$ cat src/rtl/hub75_scan.sv
// hub75_scan: scans both half-frame pixel memories and drives a HUB75 64x64 panel with 4-plane BCM.
// Optional build macro HUB75_INVERT_EN: memories hold inverted pixel data (12'hFFF = all LEDs off).
module hub75_scan #(
  parameter int NUM_COLS    = 64,
  parameter int HALF_ROWS   = 32,
  parameter int SHOW_CYCLES = 32
) (
  input  logic        clk,
  input  logic        reset,
  output logic [11:0] rd_addr,
  input  logic [11:0] b_rdata0,
  input  logic [11:0] b_rdata1,
  output logic        LP_CLK,
  output logic        LATCH,
  output logic        NOE,
  output logic [4:0]  ROW,
  output logic [2:0]  RGB0,
  output logic [2:0]  RGB1,
  output logic        frame_done
);

  localparam int COL_W = $clog2(NUM_COLS);
  localparam int ROW_W = $clog2(HALF_ROWS);
  localparam int CNT_W = $clog2((SHOW_CYCLES << 3) + 1);

  typedef enum logic [2:0] {
    S_ADDR,
    S_DATA,
    S_CLK,
    S_BLANK,
    S_LATCH,
    S_SHOW
  } state_t;

  state_t           state, state_next;
  logic [COL_W-1:0] col, col_inc;
  logic [ROW_W-1:0] row, row_after;
  logic [1:0]       plane;
  logic [CNT_W-1:0] show_cnt, show_len;
  logic             last_col, last_row, last_plane, show_done;

  // Pick the {B,G,R} bits of one bit plane out of a 12-bit pixel word.
  function automatic logic [2:0] plane_bits(input logic [11:0] word, input logic [1:0] p);
    logic [11:0] d;
`ifdef HUB75_INVERT_EN
    d = ~word;
`else
    d = word;
`endif
    return {d[{2'b10, p}], d[{2'b01, p}], d[{2'b00, p}]};
  endfunction

  assign last_col   = (col == COL_W'(NUM_COLS - 1));
  assign last_row   = (row == ROW_W'(HALF_ROWS - 1));
  assign last_plane = (plane == 2'd3);
  assign show_done  = (show_cnt == '0);
  assign col_inc    = last_col ? '0 : col + COL_W'(1);
  assign row_after  = !last_plane ? row : (last_row ? '0 : row + ROW_W'(1));
  assign show_len   = CNT_W'(SHOW_CYCLES) << plane;

  always_ff @(posedge clk) begin
    if (reset) state <= S_ADDR;
    else       state <= state_next;
  end

  always_comb begin
    // NOTE: default assigned first so every path drives state_next; no latch is inferred.
    state_next = state;
    unique case (state)
      S_ADDR:  state_next = S_DATA;
      S_DATA:  state_next = S_CLK;
      S_CLK:   state_next = last_col ? S_BLANK : S_ADDR;
      S_BLANK: state_next = S_LATCH;
      S_LATCH: state_next = S_SHOW;
      S_SHOW:  state_next = show_done ? S_ADDR : S_SHOW;
      default: state_next = S_ADDR;
    endcase
  end

  // The address for the next column is issued one state early so the memory's
  // one-cycle read lands exactly in S_DATA.
  always_ff @(posedge clk) begin
    if (reset) begin
      rd_addr    <= '0;
      LP_CLK     <= 1'b0;
      LATCH      <= 1'b0;
      NOE        <= 1'b1;
      ROW        <= '0;
      RGB0       <= '0;
      RGB1       <= '0;
      frame_done <= 1'b0;
      row        <= '0;
      col        <= '0;
      plane      <= '0;
      show_cnt   <= '0;
    end else begin
      // NOTE: non-blocking for all registered state so every flop samples pre-edge values.
      frame_done <= 1'b0;
      unique case (state)
        S_ADDR: LP_CLK <= 1'b0;
        S_DATA: begin
          RGB0 <= plane_bits(b_rdata0, plane);
          RGB1 <= plane_bits(b_rdata1, plane);
        end
        S_CLK: begin
          LP_CLK  <= 1'b1;
          col     <= col_inc;
          rd_addr <= 12'({row, col_inc});
        end
        S_BLANK: begin
          LP_CLK <= 1'b0;
          NOE    <= 1'b1;
          LATCH  <= 1'b1;
          ROW    <= 5'(row);
        end
        S_LATCH: begin
          LATCH    <= 1'b0;
          NOE      <= 1'b0;
          show_cnt <= show_len - CNT_W'(1);
        end
        S_SHOW: begin
          if (show_done) begin
            NOE     <= 1'b1;
            plane   <= plane + 2'd1;
            row     <= row_after;
            rd_addr <= 12'({row_after, COL_W'(0)});
            if (last_plane && last_row) frame_done <= 1'b1;
          end else begin
            show_cnt <= show_cnt - CNT_W'(1);
          end
        end
        default: ;
      endcase
    end
  end

endmodule

$ cat config.mk
export PLATFORM = asap7
export DESIGN_NAME = hub75_scan
export DESIGN_NICKNAME = d
export VERILOG_FILES = /design/src/rtl/hub75_scan.sv
export SDC_FILE = /design/constraint.sdc
export NUM_CORES = 1
export LEC_CHECK = 0
export BUFFER_PORTS_ARGS = -buffer_cell BUFx2_ASAP7_75t_R
export CORE_MARGIN = 0.75
export CORE_UTILIZATION = 40
export CORNER = TC
export DETAILED_ROUTE_END_ITERATION = 12
export SYNTH_ARGS = -nofsm -noshare
export SYNTH_HDL_FRONTEND = slang
export SYNTH_SLANG_ARGS = --single-unit
$ cat constraint.sdc
# times in ps, capacitances in fF
create_clock -name clk -period 674 [get_ports clk]
set_input_delay 67.4 -clock clk [delete_from_list [all_inputs] [get_ports clk]]
set_output_delay 67.4 -clock clk [all_outputs]
set_load 0.5 [all_outputs]
==> results.md, run 1 <==
- Die height: 11.6 um
- Vias in the first global route: 2800
- Syn-to-layout area delta: 11.7%
- M2 WL: 303 um
- WP data required: 720 ps
- Global Route Usage Sum: 6.67%
- Row count: 37
- Routability cong.: 0.518
- Most frequent cell after synthesis: DFFHQNx1
- Clock tree buffer depth: 2
- Final WL: 702 um
- Worst-margin pin slew: 247 ps
- R2R Setup Slk: 344 ps
- Hold_ws: 41.6 ps
- Placeable core region: 100 um^2
- Synth warn: 1
- Max Cap Viol: 0
- Htree depth: 2
- Main synth FF type: DFFHQNx1
- Hold Buf Count CTS: 0
- CTS tree: built
- Synth top area share: 36.4%
- Drt wl/cell: 1.58 um
- Final setup violation count: 0
- First-pass GRT wire length: 1200 um
- Vias: 2791
- Setup TNS Final: 0 ps
- Yosys top cell by area: DFFHQNx1
- Hold Path Sink: rd_addr[6]
- Pwr dens: 3570 mW/mm^2
- Worst setup slack after layout: 344 ps
- Max FO, Critical Path: 22
- Starting Density: 40.7%
- RR Endpoint: rd_addr[10]
- WHS Path Cells: 2
- DRT Pass-1 Iters: 3
- Final Util: 45.4%
- PortBufs: 51
- Crit path arrival time: 376 ps
- Hold Crit Class: input port to flip-flop
- Syn_area_per_cell: 0.123 um^2
- Final Hold Viols: 0
- Leakage: 43.1 nW
- Crit share post-route: 48.9%
- Placement Setup Slack: 337 ps
- Post-DP HPWL: 504 um
- Largest net degree at the start of global routing: 40
- Clk slew on worst S/H paths: 45 ps
- Status: complete, no violations
- Crit path kind: flip-flop to flip-flop
- Crit path capture type: flip-flop
- Violation count after the first detailed-routing iteration: 59
- M3 wire length: 332 um
- Ys async rst share: 0%
- Reg2Reg Depth: 5
- M4 WL post-DR: 39 um
- Number of diodes: 0
- Share of cells above drive strength 1: 42.0%
- Die area: 135 um^2
- Mapped Area: 40.8 um^2
- # DRC: 0
- Synth cell count leaders: 51 x DFFHQNx1, 43 x INVx1, 31 x AND2x2
- I/O pins: 53
- Reg2reg start: plane[1]
- Final net count: 395
- Synth cell types: 35
- Post-Syn Nets: 359
- Sequential fraction of the synthesis area: 36.4%
- Worst vdd ir: 1.15 mV
- Root Buffer: BUFx2
- Die width: 11.6 um
- Cells after Synth: 333
- Synth Register Bits: 51
- Top cells by area, synth: DFFHQNx1 36%, AND2x2 6.6%, OA21x2 6.3%
- Post-CTS sizing: 0
- CTS sink cnt: 51
- Cts bufs inserted: 5
- RSZ-0062 raised after global routing: false
- Clock skew: 5.84 ps
- Post CTS Setup Buffer Count: 0
- Final ANT Viol Nets: 0
- Slew Limit Headroom: 22.8%
- Total grt overflow: 0
- Max Freq: 3030 MHz
- Worst hold start: reset
- Crit path time final: 330 ps
- Worst skew pair latency: 57 ps
- Vias per cell: 6.30
- Fin. max-slew vios: 0
- Crit start category: flip-flop
routing by layer:
metal	track usage (%)	part of all wire, %	up-vias
M7	0	0	-
M3	13.5	47	104
M2	14.7	43	1471
M5	2.09	3.8	0
M6	0	0	0
M4	2.22	5.6	36
M1	-	-	1180
cells in the final DEF (no fill, tap or decap):
cell	Yosys	layout
BUFx2	17	56
OR3x1	15	15
OA21x2	25	25
OAI21x1	6	6
OR4x1	3	3
OR5x1	2	2
DFFHQNx1	51	51
TIELOx1	1	1
NOR2x2	1	1
AND2x2	31	31
AOI21x1	6	6
AND5x2	2	2
NOR2x1	11	11
AO221x1	2	2
OA211x2	17	17
AOI211x1	2	2
NAND3x1	1	1
AO32x1	3	3
XNOR2x2	4	4
INVx1	43	43
AND4x1	5	5
AO21x1	21	21
AO22x1	3	3
BUFx10	0	1
OR2x2	10	10
NAND2x1	21	21
XNOR2x1	1	1
NAND2x2	1	1
BUFx4f	1	1
XOR2x2	5	5
AOI22x1	2	2
AND3x1	15	15
INVx2	1	1
worst max-delay path: stages, from the launching register on:
cell and delay [ps]:
DFFHQNx1 114, OR5x1 71, OR5x1 59, XNOR2x1 25, OR3x1 35, NAND2x2 14
cell type report:
type,instances,area (um^2)
clock buffers,7,0.685
fillers,548,54.8
inverters,44,1.94
multi-input cells,215,22.2
flip-flops and latches,51,14.9
well taps,74,2.16
tie cells,1,0.0437
repair buffers,51,3.72
worst max-delay path by stage:
stage                         from           to
after global placement       reset     state[2]
after detailed placement     reset     state[2]
after floorplan             row[1]  rd_addr[10]
after global routing      plane[1]  rd_addr[10]
final                     plane[1]  rd_addr[10]
after CTS                 plane[1]  rd_addr[10]
logic make-up after synthesis:
kind of cell / Yosys count / share of synthesized area, %
buffers and inverters: 66 / 9.15
other: 1 / 0.107
DFF: 51 / 36.4
AOI/OAI and AO/OA: 87 / 23.2
xor gates and xnor gates: 10 / 3.97
and+or+nand+nor: 118 / 27.2
flip-flops by register name, summed over array words and instances (netlist names):
name	count
state	3
show_cnt	9
frame_done	1
RGB0	3
row	5
RGB1	3
plane	2
LATCH	1
col	6
NOE	1
LP_CLK	1
rd_addr	11
ROW	5
stage by stage:
| step | area, um^2 | power (W) | cells |
|---|---|---|---|
| final | 45.6 | 0.000163 | 443 |
| after CTS | 45.6 | 0.000164 | 443 |
| after detailed placement | 44.9 | 0.000123 | 436 |
| after global routing | 45.6 | 0.000168 | 443 |
| after global placement | 44.9 | 0.000123 | 436 |
| after floorplan | 40.8 | 0.000118 | 333 |
report_power, final:
group	total (W)	switching, W	internal [W]	leakage (nW)
combinational	0.0000231	0.0000107	0.0000123	31.1
sequential	0.0000957	0.00000294	0.0000928	11.2
clock	0.0000440	0.0000274	0.0000165	0.784
total	0.000163	0.0000411	0.000122	43.1
(Power assumes the default switching activity.)
==> run 2, diff against run 1 <==
--- a/config.mk
+++ b/config.mk
@@ -5,6 +5,7 @@
 export SDC_FILE = /design/constraint.sdc
 export NUM_CORES = 1
 export LEC_CHECK = 0
+export ABC_AREA = 1
 export BUFFER_PORTS_ARGS = -buffer_cell BUFx2_ASAP7_75t_R
 export CORE_MARGIN = 0.75
 export CORE_UTILIZATION = 40
==> constraint.sdc (replaced) <==
# times in ps, capacitances in fF
create_clock -name clk -period 330 [get_ports clk]
set_input_delay 33 -clock clk [delete_from_list [all_inputs] [get_ports clk]]
set_output_delay 33 -clock clk [all_outputs]
set_load 0.5 [all_outputs]
==> run 2 against run 1 <==
Clock power is 97% higher. Routed wire length up 6.3%. Worst setup slack worse by 310 ps. Clock-buffer cell count is 1 lower. Non-clock buffer count increased by 7. Critical endpoint is now show_cnt[6]. Combinational power grew to 2.8 times the previous value. Sequential cell count is the same.
==> results.md, run 2 <==
- Status: complete, no violations (unchanged)
- Worst vdd ir: 2.72 mV (was 1.15 mV)
- Post-DP HPWL: 580 um (was 504 um)
- Delay-heaviest family, CP: simple AND/OR/NAND/NOR gates (unchanged)
- CP dominant cell by count: OAI21x1 (was OR5x1)
- Ys async rst share: 0% (unchanged)
- I/O pins: 53 (unchanged)
- Sequential fraction of the synthesis area: 34.3% (was 36.4%)
- Vias per cell: 6.03 (was 6.30)
- Crit path capture type: flip-flop (unchanged)
- Yosys top cell by area: DFFHQNx1 (unchanged)
- Flip-flop count of the largest register after layout: 11 (unchanged)
- Syn-to-layout area delta: 14.4% (was 11.7%)
- Share of cells above drive strength 1: 30.1% (was 42.0%)
- Leakage: 45.9 nW (was 43.1 nW)
- Crit start category: flip-flop (unchanged)
- Final Util: 46.6% (was 45.4%)
- Main synth FF type: DFFHQNx1 (unchanged)
- Crit path arrival time: 344 ps (was 376 ps)
- Violation count after the first detailed-routing iteration: 34 (was 59)
- Slew Limit Headroom: 47.8% (was 22.8%)
- Root Buffer: BUFx2 (unchanged)
- Setup TNS Final: 0 ps (unchanged)
- Global Route Usage Sum: 6.83% (was 6.67%)
- Synth warn: 1 (unchanged)
- PortBufs: 51 (unchanged)
- Max Freq: 3330 MHz (was 3030 MHz)
- Top cells by area, synth: DFFHQNx1 34%, NAND2x1 10%, AOI21x1 10% (was DFFHQNx1 36%, AND2x2 6.6%, OA21x2 6.3%)
- # DRC: 0 (unchanged)
- CP max-delay cell: DFFHQNx1 (unchanged)
- Clock skew: 6.59 ps (was 5.84 ps)
- Htree depth: 2 (unchanged)
- R2R Setup Slk: 30 ps (was 344 ps)
- Die area: 142 um^2 (was 135 um^2)
- First-pass GRT wire length: 1240 um (was 1200 um)
- Fin. max-slew vios: 0 (unchanged)
- Hold Crit Class: input port to flip-flop (unchanged)
- Synth Register Bits: 51 (unchanged)
- DP Area: 48.7 um^2 (was 44.9 um^2)
- Die width: 11.9 um (was 11.6 um)
- Worst skew pair latency: 60 ps (was 57 ps)
- Crit path time final: 300 ps (was 330 ps)
- Final setup violation count: 0 (unchanged)
- CTS sink cnt: 51 (unchanged)
- Final WL: 746 um (was 702 um)
- Max Cap Viol: 0 (unchanged)
- Clk slew on worst S/H paths: 49 ps (was 45 ps)
- RR Endpoint: show_cnt[6] (was rd_addr[10])
- Worst-margin pin slew: 167 ps (was 247 ps)
- Vias in the first global route: 2896 (was 2800)
- RSZ-0062 raised after global routing: false (unchanged)
- Starting Density: 40.7% (about the same)
- Bufs and invs on worst path: 1 (was 0)
- Commonest non-fill, non-tap cell in the layout: BUFx2 (unchanged)
- Placeable core region: 106 um^2 (was 100 um^2)
- Final ANT Viol Nets: 0 (unchanged)
- Total grt overflow: 0 (unchanged)
- Routability cong.: 0.542 (was 0.518)
- Cells after Synth: 353 (was 333)
- Highest-count cells in the layout ignoring fill and taps: 59 x BUFx2, 51 x DFFHQNx1, 51 x NAND2x1, 50 x INVx1, 38 x AOI21x1 (was 56 x BUFx2, 51 x DFFHQNx1, 43 x INVx1, 31 x AND2x2, 25 x OA21x2)
- Syn_area_per_cell: 0.123 um^2 (about the same)
- Mapped Area: 43.3 um^2 (was 40.8 um^2)
- Post-route cell area: 49.6 um^2 (was 45.6 um^2)
- CP max stage delay: 81 ps (was 114 ps)
- Reg2Reg Depth: 7 (was 5)
- CTS tree: built (unchanged)
- Crit share post-route: 91.0% (was 48.9%)
- Final net count: 433 (was 395)
- Synth cell types: 34 (was 35)
- Largest net degree at the start of global routing: 21 (was 40)
- Synth top area share: 34.3% (was 36.4%)
- Row count: 38 (was 37)
- Reg2reg start: state[0] (was plane[1])
- Die height: 11.9 um (was 11.6 um)
- Final Hold Viols: 0 (unchanged)
- Registers with the most flip-flops: rd_addr x11, show_cnt x9, col x6 (unchanged)
- Clock tree buffer depth: 2 (unchanged)
- WP depth: 7 (was 5)
- Worst-path cell chain: INVx3, NAND2x1, NOR2x2, OAI21x1, NAND2x2, OAI21x1, AOI21x1 (was OR5x1, OR5x1, XNOR2x1, OR3x1, NAND2x2)
- Post-Layout Cell Count: 484 (was 443)
- Vias: 2917 (was 2791)
- WP data required: 374 ps (was 720 ps)
- Synth cell count leaders: 51 x DFFHQNx1, 51 x NAND2x1, 50 x INVx1 (was 51 x DFFHQNx1, 43 x INVx1, 31 x AND2x2)
- Cts bufs inserted: 5 (unchanged)
- Drt wl/cell: 1.54 um (was 1.58 um)
- Post-Place Cells: 473 (was 436)
- Worst setup path endpoint: show_cnt[6] (was rd_addr[10])
- Pwr dens: 7050 mW/mm^2 (was 3570 mW/mm^2)
- Biggest register: rd_addr (unchanged)
- Fill cells: 602 (was 548)
- Number of diodes: 0 (unchanged)
- DRT Pass-1 Iters: 4 (was 3)
- Crit path kind: flip-flop to flip-flop (unchanged)
- Max FO, Critical Path: 15 (was 22)
- Critical path origin: state[0] (was plane[1])
- Post-Syn Nets: 379 (was 359)
run 2: timing repair:
| action | in CTS | in global routing |
|---|---|---|
| hold buffers | 3 | 0 |
| endpoints found under the hold margin | 6 | 0 |
| setup buffers | 0 | 0 |
| gates resized for setup | 0 | 0 |
run 2: cell families (layout without fill, tap and decap cells):
family	after synthesis	after routing	synth area share (%)
flops	51	51	34.3
simple gates	112	112	24.9
buf+inv	67	122	8.21
compound gates	113	113	29.1
other cells	1	1	0.101
xor+xnor	9	9	3.36
run 2: per-stage QoR:
stage | total power (W) | worst slack [ps] | hold slack (ps)
final | 0.000349 | 29.8 | 4.43
after global routing | 0.000362 | 15.0 | 1.65
after floorplan | 0.000256 | 72.9 | 45.9
after CTS | 0.000353 | 29.0 | 3.21
after global placement | 0.000271 | 42.3 | 58.5
after detailed placement | 0.000271 | 37.4 | 59.1
run 2: cell type report:
cell class / instances / area (um^2) / share of cell area (%)
tie cells: 1 / 0.0437 / 0.0882
well taps: 76 / 2.22 / 4.47
clock buffers: 6 / 0.481 / 0.971
clock inverters: 2 / 0.190 / 0.382
inverters: 56 / 2.61 / 5.26
multi-input cells: 234 / 24.9 / 50.2
flip-flops and latches: 51 / 14.9 / 30.0
repair buffers: 58 / 4.29 / 8.65
run 2: worst min-delay path by stage:
| stage | cells after the start | start | end |
|---|---|---|---|
| floorplan | 2 | b_rdata1[6] | RGB1[1] |
| global placement | 1 | row[2] | row[2] |
| CTS | 4 | b_rdata0[10] | RGB0[2] |
| global route | 4 | b_rdata0[10] | RGB0[2] |
| finish | 4 | b_rdata0[10] | RGB0[2] |
| detailed placement | 1 | row[2] | row[2] |
run 2: power breakdown:
part	switching, W	total (W)	leakage (nW)	internal (W)
Combinational	0.0000356	0.0000649	33.9	0.0000292
Clock	0.0000621	0.0000868	0.708	0.0000247
Sequential	0.00000513	0.000198	11.2	0.000193
run 2: worst min-delay path: stages:
cell,delay [ps]
BUFx2,15
AND3x1,15
AOI211x1,12
AOI21x1,10
run 2: per-layer routing:
metal	part of all wire, %	vias up	wire, um	track usage, %
M1	-	1245	-	-
M2	43	1541	318	15.2
M3	49	92	365	14.1
M4	5.1	39	38	1.77
M5	3.2	0	24	2.01
M6	0	0	0	0
M7	0	-	0	0
==> run 3, diff against run 2 <==
--- a/config.mk
+++ b/config.mk
@@ -11,6 +11,7 @@
 export CORE_UTILIZATION = 40
 export CORNER = TC
 export DETAILED_ROUTE_END_ITERATION = 12
+export SKIP_CTS_REPAIR_TIMING = 1
 export SYNTH_ARGS = -nofsm -noshare
 export SYNTH_HDL_FRONTEND = slang
 export SYNTH_SLANG_ARGS = --single-unit
==> constraint.sdc (replaced) <==
# times in ps, capacitances in fF
create_clock -name clk -period 330 [get_ports clk]
set_input_delay 49.5 -clock clk [delete_from_list [all_inputs] [get_ports clk]]
set_output_delay 49.5 -clock clk [all_outputs]
set_load 0.5 [all_outputs]
==> run 3 against run 2 <==
Critical path depth unchanged. Via count decreased by 0.62%. Total power increased by 8.4%. Largest power group unchanged. Clock power increased by 35%. Design area increased by 0.41%.
==> results.md, run 3 (synthesis gave the netlist of run 2 again) <==
- PortBufs: 51 (unchanged)
- Worst hold start: b_rdata1[6] (was b_rdata0[10])
- Violation count after the first detailed-routing iteration: 48 (was 34)
- Vias per cell: 6.03 (about the same)
- # DRC: 0 (unchanged)
- Worst-margin pin slew: 167 ps (about the same)
- Drt wl/cell: 1.54 um (about the same)
- Placement Setup Slack: 35.0 ps (was 37.4 ps)
- RSZ-0062 raised after global routing: false (unchanged)
- Setup TNS Final: 0 ps (unchanged)
- Post-DP HPWL: 565 um (was 580 um)
- CP dominant cell by count: OAI21x1 (unchanged)
- Hold Path Sink: RGB1[1] (was RGB0[2])
- Delay-heaviest family, CP: simple AND/OR/NAND/NOR gates (unchanged)
- Pwr dens: 7610 mW/mm^2 (was 7050 mW/mm^2)
- Crit share post-route: 91.9% (was 91.0%)
- Max Cap Viol: 0 (unchanged)
- Crit path time final: 303 ps (was 300 ps)
- Die height: 11.9 um (unchanged)
- CP max stage delay: 80 ps (was 81 ps)
- Flip-flop count of the largest register after layout: 11 (unchanged)
- Hold Crit Class: input port to flip-flop (unchanged)
- Worst vdd ir: 2.94 mV (was 2.72 mV)
- Die width: 11.9 um (unchanged)
- Reg2Reg Depth: 7 (unchanged)
- Row count: 38 (unchanged)
- Max FO, Critical Path: 15 (unchanged)
- Final ANT Viol Nets: 0 (unchanged)
- Worst setup slack after layout: 26.8 ps (was 29.8 ps)
- Syn-to-layout area delta: 14.8% (was 14.4%)
- Status: complete, no violations (unchanged)
- Global Route Usage Sum: 6.73% (was 6.83%)
- Vias in the first global route: 2804 (was 2896)
- Area of the multi-input gates: 24.9 um^2 (unchanged)
- CP max-delay cell: DFFHQNx1 (unchanged)
- Max Freq: 3300 MHz (was 3330 MHz)
- CTS tree: built (unchanged)
- RR Endpoint: show_cnt[1] (was show_cnt[6])
- Fin. max-slew vios: 0 (unchanged)
- Leakage: 46.4 nW (was 45.9 nW)
- Clk slew on worst S/H paths: 47 ps (was 49 ps)
- Final setup violation count: 0 (unchanged)
- Slew Limit Headroom: 47.7% (was 47.8%)
- Total grt overflow: 0 (unchanged)
- Registers with the most flip-flops: rd_addr x11, show_cnt x9, col x6 (unchanged)
- Vias: 2899 (was 2917)
- Crit path arrival time: 346 ps (was 344 ps)
- Worst skew pair latency: 58 ps (was 60 ps)
- First-pass GRT wire length: 1230 um (was 1240 um)
- Die area: 142 um^2 (unchanged)
- CTS sink cnt: 51 (unchanged)
- Htree depth: 2 (unchanged)
- Largest net degree at the start of global routing: 31 (was 21)
- Final Hold Viols: 0 (unchanged)
- Bufs and invs on worst path: 1 (unchanged)
- Final WL: 739 um (was 746 um)
- Cts bufs inserted: 5 (unchanged)
- Root Buffer: BUFx2 (unchanged)
- Placeable core region: 106 um^2 (unchanged)
- R2R Setup Slk: 27 ps (was 30 ps)
- DRT Pass-1 Iters: 2 (was 4)
- Commonest non-fill, non-tap cell in the layout: BUFx2 (unchanged)
- WHS Path Cells: 3 (was 4)
- Share of cells above drive strength 1: 29.6% (was 30.1%)
- Final net count: 430 (was 433)
- Biggest register: rd_addr (unchanged)
- Number of diodes: 0 (unchanged)
- I/O pins: 53 (unchanged)
- Routability cong.: 0.535 (was 0.542)
- Crit path kind: flip-flop to flip-flop (unchanged)
- Register Area: 14.9 um^2 (unchanged)
- Clock skew: 5.28 ps (was 6.59 ps)
- Highest-count cells in the layout ignoring fill and taps: 56 x BUFx2, 51 x DFFHQNx1, 51 x NAND2x1, 50 x INVx1, 38 x AOI21x1 (was 59 x BUFx2, 51 x DFFHQNx1, 51 x NAND2x1, 50 x INVx1, 38 x AOI21x1)
- Clock tree buffer depth: 2 (unchanged)
- WP data required: 373 ps (was 374 ps)
- Crit path capture type: flip-flop (unchanged)
- Starting Density: 40.7% (unchanged)
- Fill cells: 604 (was 602)
- Reg2reg start: state[0] (unchanged)
- Crit start category: flip-flop (unchanged)
- Worst-path cell chain: INVx3, NAND2x1, NOR2x2, OAI21x1, NAND2x2, OAI21x1, AOI21x1 (unchanged)
[run 3: metrics by stage]
step | total power, W | area [um^2] | hold slack, ps | util, % | instances
after floorplan | 0.000256 | 43.3 | 56.6 | - | 353
after global placement | 0.000271 | 48.7 | 58.4 | 45.8 | 473
after detailed placement | 0.000272 | 48.7 | 58.7 | 45.8 | 473
after CTS | 0.000382 | 49.8 | 9.52 | 46.8 | 481
after global routing | 0.000391 | 49.8 | 7.96 | 46.8 | 481
final | 0.000379 | 49.8 | 10.2 | 46.8 | 481
[run 3: layout make-up]
cell class | instances | area share, %
tie | 1 | 0.0879
tap | 76 | 4.45
multi-input combinational | 234 | 50.0
timing repair buffer | 55 | 8.29
inverter | 56 | 5.24
clock buffer | 8 | 2.08
sequential | 51 | 29.9
[run 3: worst max path at each step]
stage | from | to | slack, ps | cells after the start
finish | state[0] | show_cnt[1] | 27 | 7
global route | state[0] | show_cnt[1] | 16 | 7
CTS | state[0] | show_cnt[1] | 31 | 7
detailed placement | state[0] | show_cnt[6] | 35 | 7
global placement | state[0] | show_cnt[5] | 42 | 6
floorplan | state[2] | rd_addr[10] | 73 | 6
[run 3: power by group]
part           internal, W  switching [W]
Clock            0.0000565      0.0000601
Sequential        0.000193     0.00000513
Combinational    0.0000290      0.0000355
[run 3: metal layers]
layer / vias up / GRT usage, % / routed length [um]
M6: 0 / 0 / 0
M4: 40 / 1.79 / 38
M2: 1531 / 15.2 / 310
M5: 0 / 1.68 / 19
M1: 1239 / - / -
M7: - / 0 / 0
M3: 89 / 14.0 / 370
[run 3: worst min-delay path: stages]
cell and delay, ps:
BUFx2 15, AOI211x1 15, AOI21x1 10
